**config.mk**
```make
export PLATFORM = ihp-sg13g2
export DESIGN_NAME = issue_scoreboard
export DESIGN_NICKNAME = d
export VERILOG_FILES = /design/src/rtl/issue_scoreboard.sv
export SDC_FILE = /design/constraint.sdc
export NUM_CORES = 1
export LEC_CHECK = 0
export BUFFER_PORTS_ARGS = -buffer_cell sg13g2_buf_2
export CELL_PAD_IN_SITES_DETAIL_PLACEMENT = 1
export CELL_PAD_IN_SITES_GLOBAL_PLACEMENT = 1
export CORE_ASPECT_RATIO = 0.5
export CORE_MARGIN = 20
export CORE_UTILIZATION = 43
export CTS_CLUSTER_DIAMETER = 150
export DETAILED_ROUTE_END_ITERATION = 8
export HOLD_SLACK_MARGIN = 0.12
export PLACE_DENSITY_LB_ADDON = 0.1
export SYNTH_ARGS = -nofsm -noshare
export SYNTH_HDL_FRONTEND = slang
export SYNTH_SLANG_ARGS = --single-unit
```
**constraint.sdc**
```tcl
create_clock -name clk -period 1.95 [get_ports clk]
set_clock_uncertainty 0.1 [all_clocks]
set_input_delay 0.195 -clock clk [delete_from_list [all_inputs] [get_ports clk]]
set_output_delay 0.195 -clock clk [all_outputs]
set_load 0.05 [all_outputs]
```
**src/rtl/issue_scoreboard.sv**
```systemverilog
// Register-dependency scoreboard and issue controller for the decode stage.
// Optional macro FORWARDING_EN: RAW stalls only on load-use; otherwise on any busy source.
module issue_scoreboard #(
   parameter int NUM_REGS     = 32,
   parameter int REG_ID_W     = 5,
   parameter int MAX_INFLIGHT = 3
) (
   input  logic                clk,
   input  logic                reset_n,
   input  logic                id_valid,
   input  logic [REG_ID_W-1:0] id_rs1,
   input  logic [REG_ID_W-1:0] id_rs2,
   input  logic                id_uses_rs1,
   input  logic                id_uses_rs2,
   input  logic [REG_ID_W-1:0] id_rd,
   input  logic                id_reg_write,
   input  logic                id_is_load,
   input  logic                wb_write_en,
   input  logic [REG_ID_W-1:0] wb_write_id,
   input  logic                kill_en,
   input  logic [REG_ID_W-1:0] kill_id,
   output logic                stall,
   output logic                issue,
   output logic [NUM_REGS-1:0] busy_mask,
   output logic                sb_error
);

   localparam int CW = $clog2(MAX_INFLIGHT + 1);

   logic [CW-1:0] cnt_q [NUM_REGS];
   logic [CW-1:0] cnt_d [NUM_REGS];
   logic          sb_error_q, sb_error_d;
   logic          track;
   logic          src1_used, src2_used;
   logic          raw, waw;

   assign src1_used = id_uses_rs1 && (id_rs1 != '0);
   assign src2_used = id_uses_rs2 && (id_rs2 != '0);
   assign waw       = id_reg_write && (id_rd != '0) && (cnt_q[id_rd] == CW'(MAX_INFLIGHT));

`ifdef FORWARDING_EN
   logic                ll_valid_q, ll_valid_d;
   logic [REG_ID_W-1:0] ll_rd_q, ll_rd_d;

   assign raw = ll_valid_q && ((src1_used && (id_rs1 == ll_rd_q)) ||
                               (src2_used && (id_rs2 == ll_rd_q)));

   always_comb begin
      ll_valid_d = ll_valid_q;
      ll_rd_d    = ll_rd_q;
      if (track && id_is_load) begin
         ll_valid_d = 1'b1;
         ll_rd_d    = id_rd;
      end else begin
         ll_valid_d = 1'b0;
      end
   end

   always_ff @(posedge clk or negedge reset_n) begin
      if (!reset_n) begin
         ll_valid_q <= 1'b0;
         ll_rd_q    <= '0;
      end else begin
         ll_valid_q <= ll_valid_d;
         ll_rd_q    <= ll_rd_d;
      end
   end

   // A kill of the held load cannot coincide with a new load issue keeping it, so the
   // unconditional reload above already clears last_load_valid in that cycle.
   logic unused_kill_fwd;
   assign unused_kill_fwd = kill_en;
`else
   assign raw = (src1_used && (cnt_q[id_rs1] != '0)) ||
                (src2_used && (cnt_q[id_rs2] != '0));

   logic unused_is_load;
   assign unused_is_load = id_is_load;
`endif

   assign stall = id_valid && (raw || waw);
   assign issue = id_valid && !stall;
   assign track = issue && id_reg_write && (id_rd != '0);

   always_comb begin
      int nxt;
      sb_error_d = sb_error_q;
      cnt_d[0]   = '0;
      for (int unsigned r = 1; r < NUM_REGS; r++) begin
         nxt = int'(cnt_q[r]);
         if (track && (id_rd == REG_ID_W'(r)))             nxt = nxt + 1;
         if (wb_write_en && (wb_write_id == REG_ID_W'(r))) nxt = nxt - 1;
         if (kill_en && (kill_id == REG_ID_W'(r)))         nxt = nxt - 1;
         // Saturate at both ends and latch the error sticky.
         if (nxt < 0) begin
            nxt        = 0;
            sb_error_d = 1'b1;
         end else if (nxt > MAX_INFLIGHT) begin
            nxt        = MAX_INFLIGHT;
            sb_error_d = 1'b1;
         end
         cnt_d[r] = CW'(nxt);
      end
   end

   always_ff @(posedge clk or negedge reset_n) begin
      if (!reset_n) begin
         for (int unsigned r = 0; r < NUM_REGS; r++) cnt_q[r] <= '0;
         sb_error_q <= 1'b0;
      end else begin
         for (int unsigned r = 0; r < NUM_REGS; r++) cnt_q[r] <= cnt_d[r];
         sb_error_q <= sb_error_d;
      end
   end

   always_comb begin
      busy_mask = '0;
      for (int unsigned r = 1; r < NUM_REGS; r++) busy_mask[r] = (cnt_q[r] != '0);
   end

   assign sb_error = sb_error_q;

endmodule

```
**Word level (Yosys, flattened, before mapping)**

Cells that the tools add are included.

- Register bits after elaboration: 63
- Input port bits: 34
- Output and inout bits: 35
- Word-level logic and storage cells: 656

- $add $sub $neg: 93
- Magnitude comparators: 65
- Equality and inequality tests: 94
- Muxes and demuxes: 226
- Bitwise operators: 3
- Reductions and logical operators: 143

Operators by type and width:

| operator | count |
|---|---|
| $mux W32 | 62 |
| $sub A32 B2 Y32 const B | 62 |
| $gt A32 B3 Y1 const B | 31 |
| $lt A32 B1 Y1 const B | 31 |
| $eq A5 B5 Y1 const B | 48 |
| $mux W2 | 68 |
| $eq A5 B4 Y1 const B | 24 |
| $logic_and A1 B1 Y1 | 103 |
| $add A2 B1 Y3 const B | 31 |
| $mux W3 | 31 |
| $reduce_bool A2 Y1 | 33 |
| $mux W1 | 62 |
| $reduce_bool A62 Y1 | 1 |
| $eq A5 B3 Y1 const B | 12 |
| $bmux W2 S5 | 3 |
| $eq A5 B2 Y1 const B | 6 |
| $ge A6 B6 Y1 const B | 3 |
| $not A5 Y6 | 3 |
| $eq A5 B1 Y1 const B | 3 |
| $reduce_bool A5 Y1 | 3 |
| $eq A2 B2 Y1 const B | 1 |
| $logic_or A1 B1 Y1 | 2 |
| $logic_not A1 Y1 | 1 |

**Depth between registers and ports, before layout**

Gate-level depths: netlist of the first run.

- Word-level depth: 82
- Mapped depth: 15
- Mapped depth without buffers: 11

**Least setup slack after synthesis of the first run**

No wires, ideal clock.

- Path type: flip-flop to flip-flop
- Start point: reg cnt_q[54] (netlist bit)
- End point: reg cnt_q[28] (netlist bit)
- Library setup time: 127 ps
- Arrival: 2,223 ps
- Data required time: 1,723 ps
- Slack: -500 ps
- Stages on the path, launching flop included: 14
- Path buffers: 2
- Period minus slack after synthesis: 2,450 ps
- Cells stage by stage: dfrbpq_1 buf_2 nor2_1 inv_1 mux2_1 mux4_1 a21oi_1 a221oi_1 a21o_1 buf_2 nor3_1 nand4_1 a21o_1 o21ai_1

RTL lines:

| element | line | source |
|---|---|---|
| from (decl) | 30 | `logic [CW-1:0] cnt_q [NUM_REGS];` |

**Worst setup path after layout of the first run**

- Start point: reg cnt_q[50] (netlist bit)
- End point: reg sb_error_q (netlist: sb_error)

- Longest elaborated chain between the ends: 80
- Elaborated cells between the ends (all ways): 333
- Classes of those cells: add/sub: 63; order compare: 62; eq/ne: 1; mux: 163; reduce/logical: 44

Ends and longest elaborated chain:

| element | line | source |
|---|---|---|
| $bmux W2 S5, on equally long branches | 74, 75 |  |
| $mux W2, on equally long branches (2 in series) | 74, 75 |  |
| $reduce_bool A2 Y1, on equally long branches | 74, 75 |  |
| $logic_and A1 B1 Y1, on equally long branches | 74, 75 |  |
| $logic_or A1 B1 Y1 | 74 | `assign raw = (src1_used && (cnt_q[id_rs1] != '0)) \|\|` |
| $logic_or A1 B1 Y1 | 81 | `assign stall = id_valid && (raw \|\| waw);` |
| $logic_and A1 B1 Y1 | 81 |  |
| $logic_not A1 Y1 | 82 | `assign issue = id_valid && !stall;` |
| [63 not listed] | n/a |  |
| $mux W1 | 98 | `end else if (nxt > MAX_INFLIGHT) begin` |
| $mux W1 | 95 | `if (nxt < 0) begin` |
| $mux W1 | 98 |  |
| $mux W1 | 95 |  |
| $mux W1 | 98 |  |
| $mux W1 | 95 |  |
| $mux W1 | 98 |  |
| $mux W1 | 95 |  |
| to (signal assigned) | 112 | `sb_error_q <= sb_error_d;` |
| to (decl) | 32 | `logic sb_error_q, sb_error_d;` |

Parallel ways exist; a longest one is shown, timed or not. The select of a mux whose other input is x is not followed.
A chain may end at the register's enable or synchronous reset.

==> results.py, run 1 <==
metrics = {
    "outcome": {
        "outcome": "finished with violations",
        "violations": "fanout limit, setup timing",
    },
    "placed_design": {
        "io_buffers": 66,
        "dp_cells": 1576,
        "hpwl_mm": 47.7,
        "gp_congestion": 0.650,
    },
    "global_route": {
        "grt_pass1_wl_mm": 84.0,
        "grt_pass1_vias": 10726,
        "grt_usage": 0.149,
        "grt-ovfl-total": 0,
        "antenna_found_initial": 0,
        "grt_max_degree": 17,
    },
    "route": {
        "dr.pass1.iters": 5,
        "routed_wl_mm": 58.4,
        "drt-wirelength-per-cell_um": 35.2,
        "ant_nets": 0,
        "first_iter_violations": 915,
        "route.detailed.drc": 0,
        "viasPerCell": 6.59,
        "vias": 10938,
    },
    "power": {
        "power.density_nw_per_um2": 390,
        "p_leak_nw": 714,
        "irDropWorstVdd_mv": 6.96,
        "netSwitchingPower_mw": 2.80,
        "clock_power_share": 0.233,
        "pwr-share-comb": 0.455,
        "p_sw_frac": 0.369,
        "p_int_mw": 4.80,
        "p_seq_frac": 0.312,
    },
    "synthesis": {
        "synth_top_area_cell": "dfrbpq_1",
        "syn_avg_cell_area_um2": 12.1,
        "synth_warnings": 1,
        "seq_area_frac_synth": 0.215,
        "syn_nets": 1223,
        "syn-cell-area_um2": 14300,
        "synth_flop_cell": "dfrbpq_1",
        "synth_cells": 1189,
        "ys_seq_elements": 63,
        "yosys.cell_count.top_type": "nor2_1",
        "synth_common_cells": "146 x nor2_1, 109 x o21ai_1, 104 x nand2_1",
        "ys_types": 35,
        "yosysTopAreaCellShare": 0.215,
        "synth_area_leaders": "dfrbpq_1 22%, nor2_1 7.4%, o21ai_1 6.9%",
    },
    "sta": {
        "setup_ws_ns": -0.353,
        "rsz0062_at_grt": "yes",
        "fmax_mhz": 434,
        "period_share": 1.18,
        "slew_violations": 0,
        "setup_violations": 65,
        "tightestPinTransition_ns": 0.384,
        "setup_tns_ns": -10.90,
        "hold_violations": 0,
        "drv_fanout": 1,
        "finalCriticalPeriod_ns": 2.30,
        "max-slew-margin-rel": 0.847,
    },
    "floorplanning": {
        "die_h_um": 169,
        "die_w_um": 298,
        "coreArea_um2": 32200,
        "start_util": 0.446,
        "tap_cells": 0,
        "ios": 69,
        "dieArea_um2": 50400,
        "rows": 33,
    },
    "layout": {
        "area_growth_syn_to_layout_pct": 36.0,
        "final_core_util": 0.606,
        "drive_gt1_frac": 0.184,
        "nets": 1696,
        "final_cells": 1661,
        "nFillCells": 2449,
        "n_antenna_cell": 0,
        "seq_area_um2": 3100,
        "multi_input_area_um2": 9960,
    },
    "clock_tree": {
        "clk_pin_slew_worst_paths_ns": 0.03,
        "clk_latency_ns": 0.31,
        "cts_inserted_buffers": 17,
        "clock_path_buffers": 2,
        "cts_max_level": 4,
        "cts_sinks": 63,
        "cts-root-buf": "buf_8",
        "cts_tree": "done",
    },
    "setup_path": {
        "cp_slowest_cell": "and4_1",
        "cp_top_family": "simple AND/OR/NAND/NOR gates",
        "cp_data_arrival_time_ns": 2.37,
        "crit_fanout": 7,
        "crit_type": "register to register",
        "start_kind": "register",
        "endpoint_kind": "register",
        "cp_data_required_time_ns": 2.01,
        "worstPathCellList": "buf_1, mux4_1, mux2_1, nand2_1, and4_1, nor3_2, a21oi_2, buf_4, nand4_1, buf_2, a221oi_1, and4_1, nand4_1",
        "path_buf_inv": 3,
        "cp_slowest_stage_delay_ns": 0.24,
    },
    "hold_path": {
        "holdCritPathClass": "input port to register",
    },
    "run": {
        "maxCapViolations": 0,
    },
}
[placed cells by master (no fill, tap or decap), types with 7 or more instances in the layout]
cell and count:
dfrbpq_1 55, mux4_1 23, nor3_1 52, nand2_1 96, nand3_1 57, nor2_1 123, a221oi_1 13, a21oi_1 63
buf_1 373, a21o_1 26, xor2_1 15, nor2b_1 23, nand4_1 35, nand2b_1 32, a22oi_1 12, and3_1 10
and2_1 46, nor2_2 30, o21ai_1 109, buf_4 15, nand2_2 8, dfrbpq_2 8, a21oi_2 11, buf_16 21
inv_1 77, mux2_1 29, and4_1 8, nor3_2 7, inv_2 7, or2_1 16, xnor2_1 39, buf_8 32
buf_2 142, nor4_1 11
[final timing paths]
check | slack [ns] | from | endpoint | cells past startpoint
setup / recovery | -0.35 | cnt_q[50] | sb_error | 13
hold / removal | 0.21 | id_reg_write | cnt_q[29] | 5
setup reg to reg | -0.35 | cnt_q[50] | sb_error | 13
hold reg to reg | 0.30 | cnt_q[0] | cnt_q[1] | 3
max in group asynchronous | 0.79 | reset_n | cnt_q[13] | 4
min in group asynchronous | 0.41 | reset_n | cnt_q[58] | 2
[kinds of logic after synthesis]
kind of cell	after synthesis	synth area share
mux	53	0.0991
flops	63	0.215
compound gates	235	0.162
other cells	1	0.000506
simple gates	586	0.358
buf+inv	197	0.110
xor+xnor	54	0.0547
[repair_timing]
action                                 4_1_cts  5_1_grt
setup buffers                               50       25
hold buffers                                 1        0
resized for setup                           87       53
setup endpoints to repair                   65       65
pin swaps                                   53       68
endpoints found under the hold margin        4        0
[metrics by stage]
step	total power [mW]	instance area (µm²)	hold WS [ns]	worst slack (ns)
2_1_floorplan	4.25	14400	0.188	-0.111
3_3_place_gp	5.28	17600	0.288	-0.419
3_5_place_dp	5.41	17600	0.311	-0.450
4_1_cts	7.39	19100	0.144	-0.263
5_1_grt	7.91	19500	0.201	-0.423
6_report	7.60	19500	0.207	-0.353
[sequential cells by signal, summed over array words and instances (netlist names)]
name      count
cnt_q        62
sb_error      1
[routing by layer]
layer | GRT usage | share of wire | routed length (µm) | vias up
Metal5 | 0.00277 | 0.010 | 603 | -
Metal4 | 0.00821 | 0.070 | 4070 | 41
Metal3 | 0.250 | 0.46 | 26700 | 658
Metal2 | 0.346 | 0.46 | 27000 | 5152
Metal1 | - | - | - | 5087
[worst min-delay path, delay by kind of cell]
kind / cells / cell delay [ns]
simple gates: 3 / 0.23
compound gates: 1 / 0.08
buf+inv: 1 / 0.07
[power groups by stage]
stage	Sequential, mW	Combinational (mW)	Clock (mW)
after floorplan	2.35	1.91	0
after global placement	2.33	2.95	0
after detailed placement	2.35	3.07	0
after CTS	2.35	3.25	1.79
after global routing	2.39	3.67	1.85
final	2.37	3.46	1.77
[area by class of cell]
class / instances / share of cell area
clock buffer: 17 / 0.0385
clock inverter: 1 / 0.000279
inverter: 84 / 0.0244
multi-input combinational: 928 / 0.511
sequential: 63 / 0.159
tie: 1 / 0.000372
timing repair buffer: 567 / 0.266
Power figures use the tool's default switching activity.
==> run 2: changes to the inputs <==
ABC_CLOCK_PERIOD_IN_PS = 1950   (was not set)
CTS_BUF_LIST = sg13g2_buf_16   (was not set)
==> results.py, run 2 (same netlist as run 1, synthesis figures left out) <==
metrics = {
    "setup_path": {
        "endpoint_kind": "register",
        "rr_worst_depth": 13,
        "crit_fanout": 4,
        "path_buf_inv": 3,
        "worstPathCellList": "buf_2, mux4_1, mux2_1, nand2_1, and4_1, nor3_2, a21oi_2, buf_8, buf_8, a221oi_1, nor4_2, and4_1, nand4_1",
        "crit_type": "register to register",
        "cp_slowest_stage_delay_ns": 0.37,
        "cp_num_cells": 13,
        "start_kind": "register",
        "cp_data_required_time_ns": 1.95,
        "cp_top_family": "simple AND/OR/NAND/NOR gates",
        "cp_data_arrival_time_ns": 2.23,
        "cp_slowest_cell": "a221oi_1",
    },
    "layout": {
        "layout_commonest_cell": "buf_1",
        "nets": 1681,
        "largest_register_ffs": 62,
        "layout_common_cells": "356 x buf_1, 141 x buf_2, 122 x nor2_1, 109 x o21ai_1, 95 x nand2_1",
        "area_growth_syn_to_layout_pct": 36.1,
        "drive_gt1_frac": 0.190,
        "n_antenna_cell": 0,
        "regMostFlops": "cnt_q",
    },
    "route": {
        "route.detailed.drc": 0,
        "vias": 10973,
        "routed_wl_mm": 58.9,
        "dr.pass1.iters": 5,
        "ant_nets": 0,
        "first_iter_violations": 935,
        "viasPerCell": 6.67,
        "drt-wirelength-per-cell_um": 35.8,
    },
    "global_route": {
        "grt_pass1_vias": 10780,
        "grt_pass1_wl_mm": 84.2,
        "gr-usage-metal4": 0.0101,
        "busiest_layer": "Metal2",
        "antenna_found_initial": 0,
        "grt_max_degree": 17,
        "gr-usage-metal3": 0.251,
        "use_metal2": 0.346,
        "grt-ovfl-total": 0,
        "grt_usage": 0.149,
    },
    "floorplanning": {
        "tap_cells": 0,
        "dieArea_um2": 50400,
        "rows": 33,
        "coreArea_um2": 32200,
        "ios": 69,
        "die_w_um": 298,
        "start_util": 0.446,
        "die_h_um": 169,
    },
    "sta": {
        "setup_violations": 65,
        "rsz0062_at_grt": "yes",
        "slew_violations": 0,
        "hold_violations": 0,
        "tightestPinTransition_ns": 0.429,
        "setup_tns_ns": -10.89,
        "setup_ws_ns": -0.282,
        "period_share": 1.14,
        "drv_fanout": 1,
        "fmax_mhz": 448,
        "max-slew-margin-rel": 0.829,
        "finalCriticalPeriod_ns": 2.23,
    },
    "power": {
        "pwr-share-comb": 0.452,
        "p_leak_nw": 715,
        "clock_power_share": 0.237,
        "netSwitchingPower_mw": 2.80,
        "irDropWorstVdd_mv": 4.63,
        "p_total_mw": 7.61,
        "p_seq_frac": 0.311,
        "power.density_nw_per_um2": 390,
        "p_sw_frac": 0.368,
        "p_int_mw": 4.81,
    },
    "clock_tree": {
        "clock_path_buffers": 2,
        "cts_tree": "done",
        "clk_pin_slew_worst_paths_ns": 0.02,
        "cts-root-buf": "buf_16",
        "clk_latency_ns": 0.22,
        "cts_sinks": 63,
        "cts_inserted_buffers": 17,
        "cts_max_level": 4,
    },
    "hold_path": {
        "holdCritPathClass": "input port to register",
        "whs_path_depth": 5,
    },
    "outcome": {
        "violations": "fanout limit, setup timing",
        "outcome": "finished with violations",
    },
    "run": {
        "maxCapViolations": 0,
    },
    "placed_design": {
        "gp_congestion": 0.650,
        "io_buffers": 66,
        "hpwl_mm": 47.7,
    },
}
[run 2: cell types whose count changed in the layout (fill, tap and decap cells not counted), sizes merged]
cell,previous run,this run
buf,583,568
[run 2: final timing paths]
path	start	endpoint	slack, ns
worst min-delay path	id_reg_write	cnt_q[29]	0.30
worst max register to register	cnt_q[50]	sb_error	-0.28
worst min register to register	cnt_q[0]	cnt_q[1]	0.31
min in group asynchronous	reset_n	cnt_q[58]	0.50
max in group asynchronous	reset_n	cnt_q[5]	0.70
worst max-delay path	cnt_q[50]	sb_error	-0.28
[run 2: repair_timing]
action	in CTS	in global routing
pin swaps	52	89
hold buffers	1	0
setup buffers	47	19
gates resized for setup	96	69
setup endpoints to repair	65	65
endpoints found under the hold margin	4	0
gates cloned	0	0
[run 2: power groups by stage]
| stage | clock (mW) | sequential [mW] | combinational (mW) |
|---|---|---|---|
| after floorplan | 0 | 2.35 | 1.91 |
| after global placement | 0 | 2.33 | 2.95 |
| after detailed placement | 0 | 2.35 | 3.07 |
| after CTS | 1.81 | 2.35 | 3.24 |
| after global routing | 1.88 | 2.39 | 3.64 |
| final | 1.81 | 2.37 | 3.44 |
[run 2: through the flow]
step	utilization	std cells	setup WS [ns]	area (µm²)	hold slack (ns)
2_1_floorplan	-	1189	-0.111	14400	0.188
5_1_grt	0.607	1646	-0.376	19500	0.288
6_report	0.607	1646	-0.282	19500	0.297
3_3_place_gp	0.547	1576	-0.419	17600	0.288
3_5_place_dp	0.547	1576	-0.450	17600	0.311
4_1_cts	0.593	1638	-0.267	19100	0.219
[run 2: layer usage]
metal | share of wire | routed length, µm
Metal2 | 0.46 | 26900
Metal3 | 0.46 | 26900
Metal4 | 0.077 | 4530
Metal5 | 0.0097 | 570
[run 2: worst reg2reg max path: stages (launching register included)]
cell and delay [ns]:
dfrbpq_1 0.22, buf_2 0.12, mux4_1 0.17, mux2_1 0.13, nand2_1 0.07, and4_1 0.11, nor3_2 0.20, a21oi_2 0.12
buf_8 0.11, buf_8 0.09, a221oi_1 0.37, nor4_2 0.10, and4_1 0.15, nand4_1 0.06
[run 2: layout make-up]
type	count	area, µm²
Fill cell	2455	12700
Multi-Input combinational cell	928	9980
Timing Repair Buffer	552	5160
Sequential cell	63	3100
Clock buffer	17	771
Inverter	84	475
Tie cell	1	7.26
Clock inverter	1	5.44
==> run 3: changes to the inputs <==
CORE_MARGIN = 25   (was 20)
RECOVER_POWER = 25   (was not set)
SETUP_SLACK_MARGIN = 0.3   (was not set)
==> results.py, run 3 (same netlist as run 1, synthesis figures left out) <==
metrics = {
    "outcome": {
        "outcome": "finished with violations",
        "violations": "fanout limit, setup timing",
    },
    "floorplanning": {
        "coreArea_um2": 32100,
        "start_util": 0.447,
        "rows": 33,
        "tap_cells": 0,
        "die_h_um": 179,
        "die_w_um": 308,
        "ios": 69,
        "dieArea_um2": 55200,
    },
    "route": {
        "routed_wl_mm": 64.4,
        "viasPerCell": 6.88,
        "dr.pass1.iters": 5,
        "vias": 11537,
        "first_iter_violations": 1193,
        "drt-wirelength-per-cell_um": 38.4,
        "ant_nets": 0,
        "route.detailed.drc": 0,
    },
    "hold_path": {
        "worstHoldStart": "cnt_q[4]",
        "holdPathEnd": "cnt_q[5]",
        "whs_path_depth": 3,
        "holdCritPathClass": "register to register",
    },
    "global_route": {
        "grt_max_degree": 17,
        "grt_usage": 0.142,
        "grt_pass1_vias": 10872,
        "grt_pass1_wl_mm": 86.2,
        "antenna_found_initial": 0,
        "grt-ovfl-total": 0,
    },
    "sta": {
        "setup_violations": 65,
        "finalCriticalPeriod_ns": 2.45,
        "slew_violations": 0,
        "period_share": 1.26,
        "drv_fanout": 1,
        "rsz0062_at_grt": "yes",
        "setup_ws_ns": -0.499,
        "fmax_mhz": 408,
        "tightestPinTransition_ns": 0.506,
        "hold_violations": 0,
        "holdWs_ns": 0.306,
        "max-slew-margin-rel": 0.798,
    },
    "power": {
        "power.density_nw_per_um2": 394,
        "p_total_mw": 7.91,
        "p_leak_nw": 687,
        "irDropWorstVdd_mv": 9.01,
    },
    "clock_tree": {
        "cts-root-buf": "buf_16",
        "clk_latency_ns": 0.22,
        "cts_tree": "done",
        "cts_sinks": 63,
        "cts_max_level": 4,
        "clock_path_buffers": 2,
        "cts_inserted_buffers": 17,
        "clk_pin_slew_worst_paths_ns": 0.02,
    },
    "layout": {
        "postLayoutCellArea_um2": 20100,
        "n_antenna_cell": 0,
        "drive_gt1_frac": 0.190,
        "regMostFlops": "cnt_q",
        "nets": 1711,
        "nFillCells": 2417,
        "largest_register_ffs": 62,
        "layout_commonest_cell": "buf_1",
        "layout_common_cells": "365 x buf_1, 142 x buf_2, 125 x nor2_1, 109 x o21ai_1, 95 x nand2_1",
        "area_growth_syn_to_layout_pct": 40.0,
    },
    "placed_design": {
        "place_area_um2": 17600,
        "hpwl_mm": 49.0,
        "gp_congestion": 0.624,
        "io_buffers": 66,
    },
    "setup_path": {
        "reg2reg_slack_ns": -0.50,
        "start_kind": "register",
        "cp_data_required_time_ns": 1.95,
        "regToRegStartpoint": "cnt_q[12]",
        "crit_fanout": 4,
        "endpoint_kind": "register",
        "cp_data_arrival_time_ns": 2.45,
        "r2r-end": "cnt_q[59]",
        "crit_type": "register to register",
        "rr_worst_depth": 13,
    },
    "run": {
        "maxCapViolations": 0,
    },
}
run 3: power breakdown:
part	internal, mW	total [mW]	switching [mW]
Sequential	2.23	2.37	0.144
Clock	1.26	1.81	0.556
Combinational	1.51	3.72	2.21
Total	4.99	7.91	2.91
run 3: final cells by class:
type,instances,area [µm²],share of cell area
Sequential cell,63,3100,0.154
Tie cell,1,7.26,0.000362
Timing Repair Buffer,582,5780,0.288
Inverter,84,481,0.0240
Clock inverter,1,5.44,0.000271
Multi-Input combinational cell,928,9920,0.495
Clock buffer,17,771,0.0384
run 3: repair_timing:
item,4_1_cts,5_1_grt
pin swaps,70,70
endpoints found under the hold margin,3,0
hold buffers,1,0
setup endpoints to repair,65,65
resized for setup,88,61
setup buffers,38,49
run 3: critical path, cell delays in order (launching register included):
cell      delay (ns)
dfrbpq_1        0.18
nor2_1          0.17
mux4_1          0.22
mux2_1          0.12
nand3_1         0.13
and4_2          0.18
nor4_2          0.18
buf_2           0.17
buf_8           0.10
nand3_1         0.17
buf_4           0.14
xor2_1          0.11
o21ai_1         0.17
a21o_1          0.16
run 3: how the worst max path moves through the flow:
stage | slack [ns] | end | from
after floorplan | -0.11 | cnt_q[28] | cnt_q[58]
after global placement | -0.43 | sb_error | id_rd[0]
after detailed placement | -0.45 | sb_error | id_rd[0]
after CTS | -0.23 | cnt_q[33] | cnt_q[20]
after global routing | -0.56 | sb_error | cnt_q[21]
final | -0.50 | cnt_q[59] | cnt_q[12]
run 3: layer usage:
layer,vias up,global-route usage,part of all wire,wire length (µm)
Metal1,5105,-,-,-
Metal2,5471,0.323,0.44,28600
Metal3,893,0.240,0.44,28400
Metal4,68,0.0104,0.098,6330
Metal5,-,0.00330,0.016,1020
run 3: per-stage QoR:
| stage | util | setup TNS [ns] | instances | setup slack [ns] |
|---|---|---|---|---|
| finish | 0.625 | -18.10 | 1676 | -0.499 |
| floorplan | - | -0.660 | 1189 | -0.111 |
| detailed placement | 0.549 | -21.93 | 1570 | -0.455 |
| global route | 0.625 | -23.90 | 1676 | -0.560 |
| global placement | 0.549 | -17.74 | 1570 | -0.429 |
| CTS | 0.598 | -8.22 | 1627 | -0.232 |
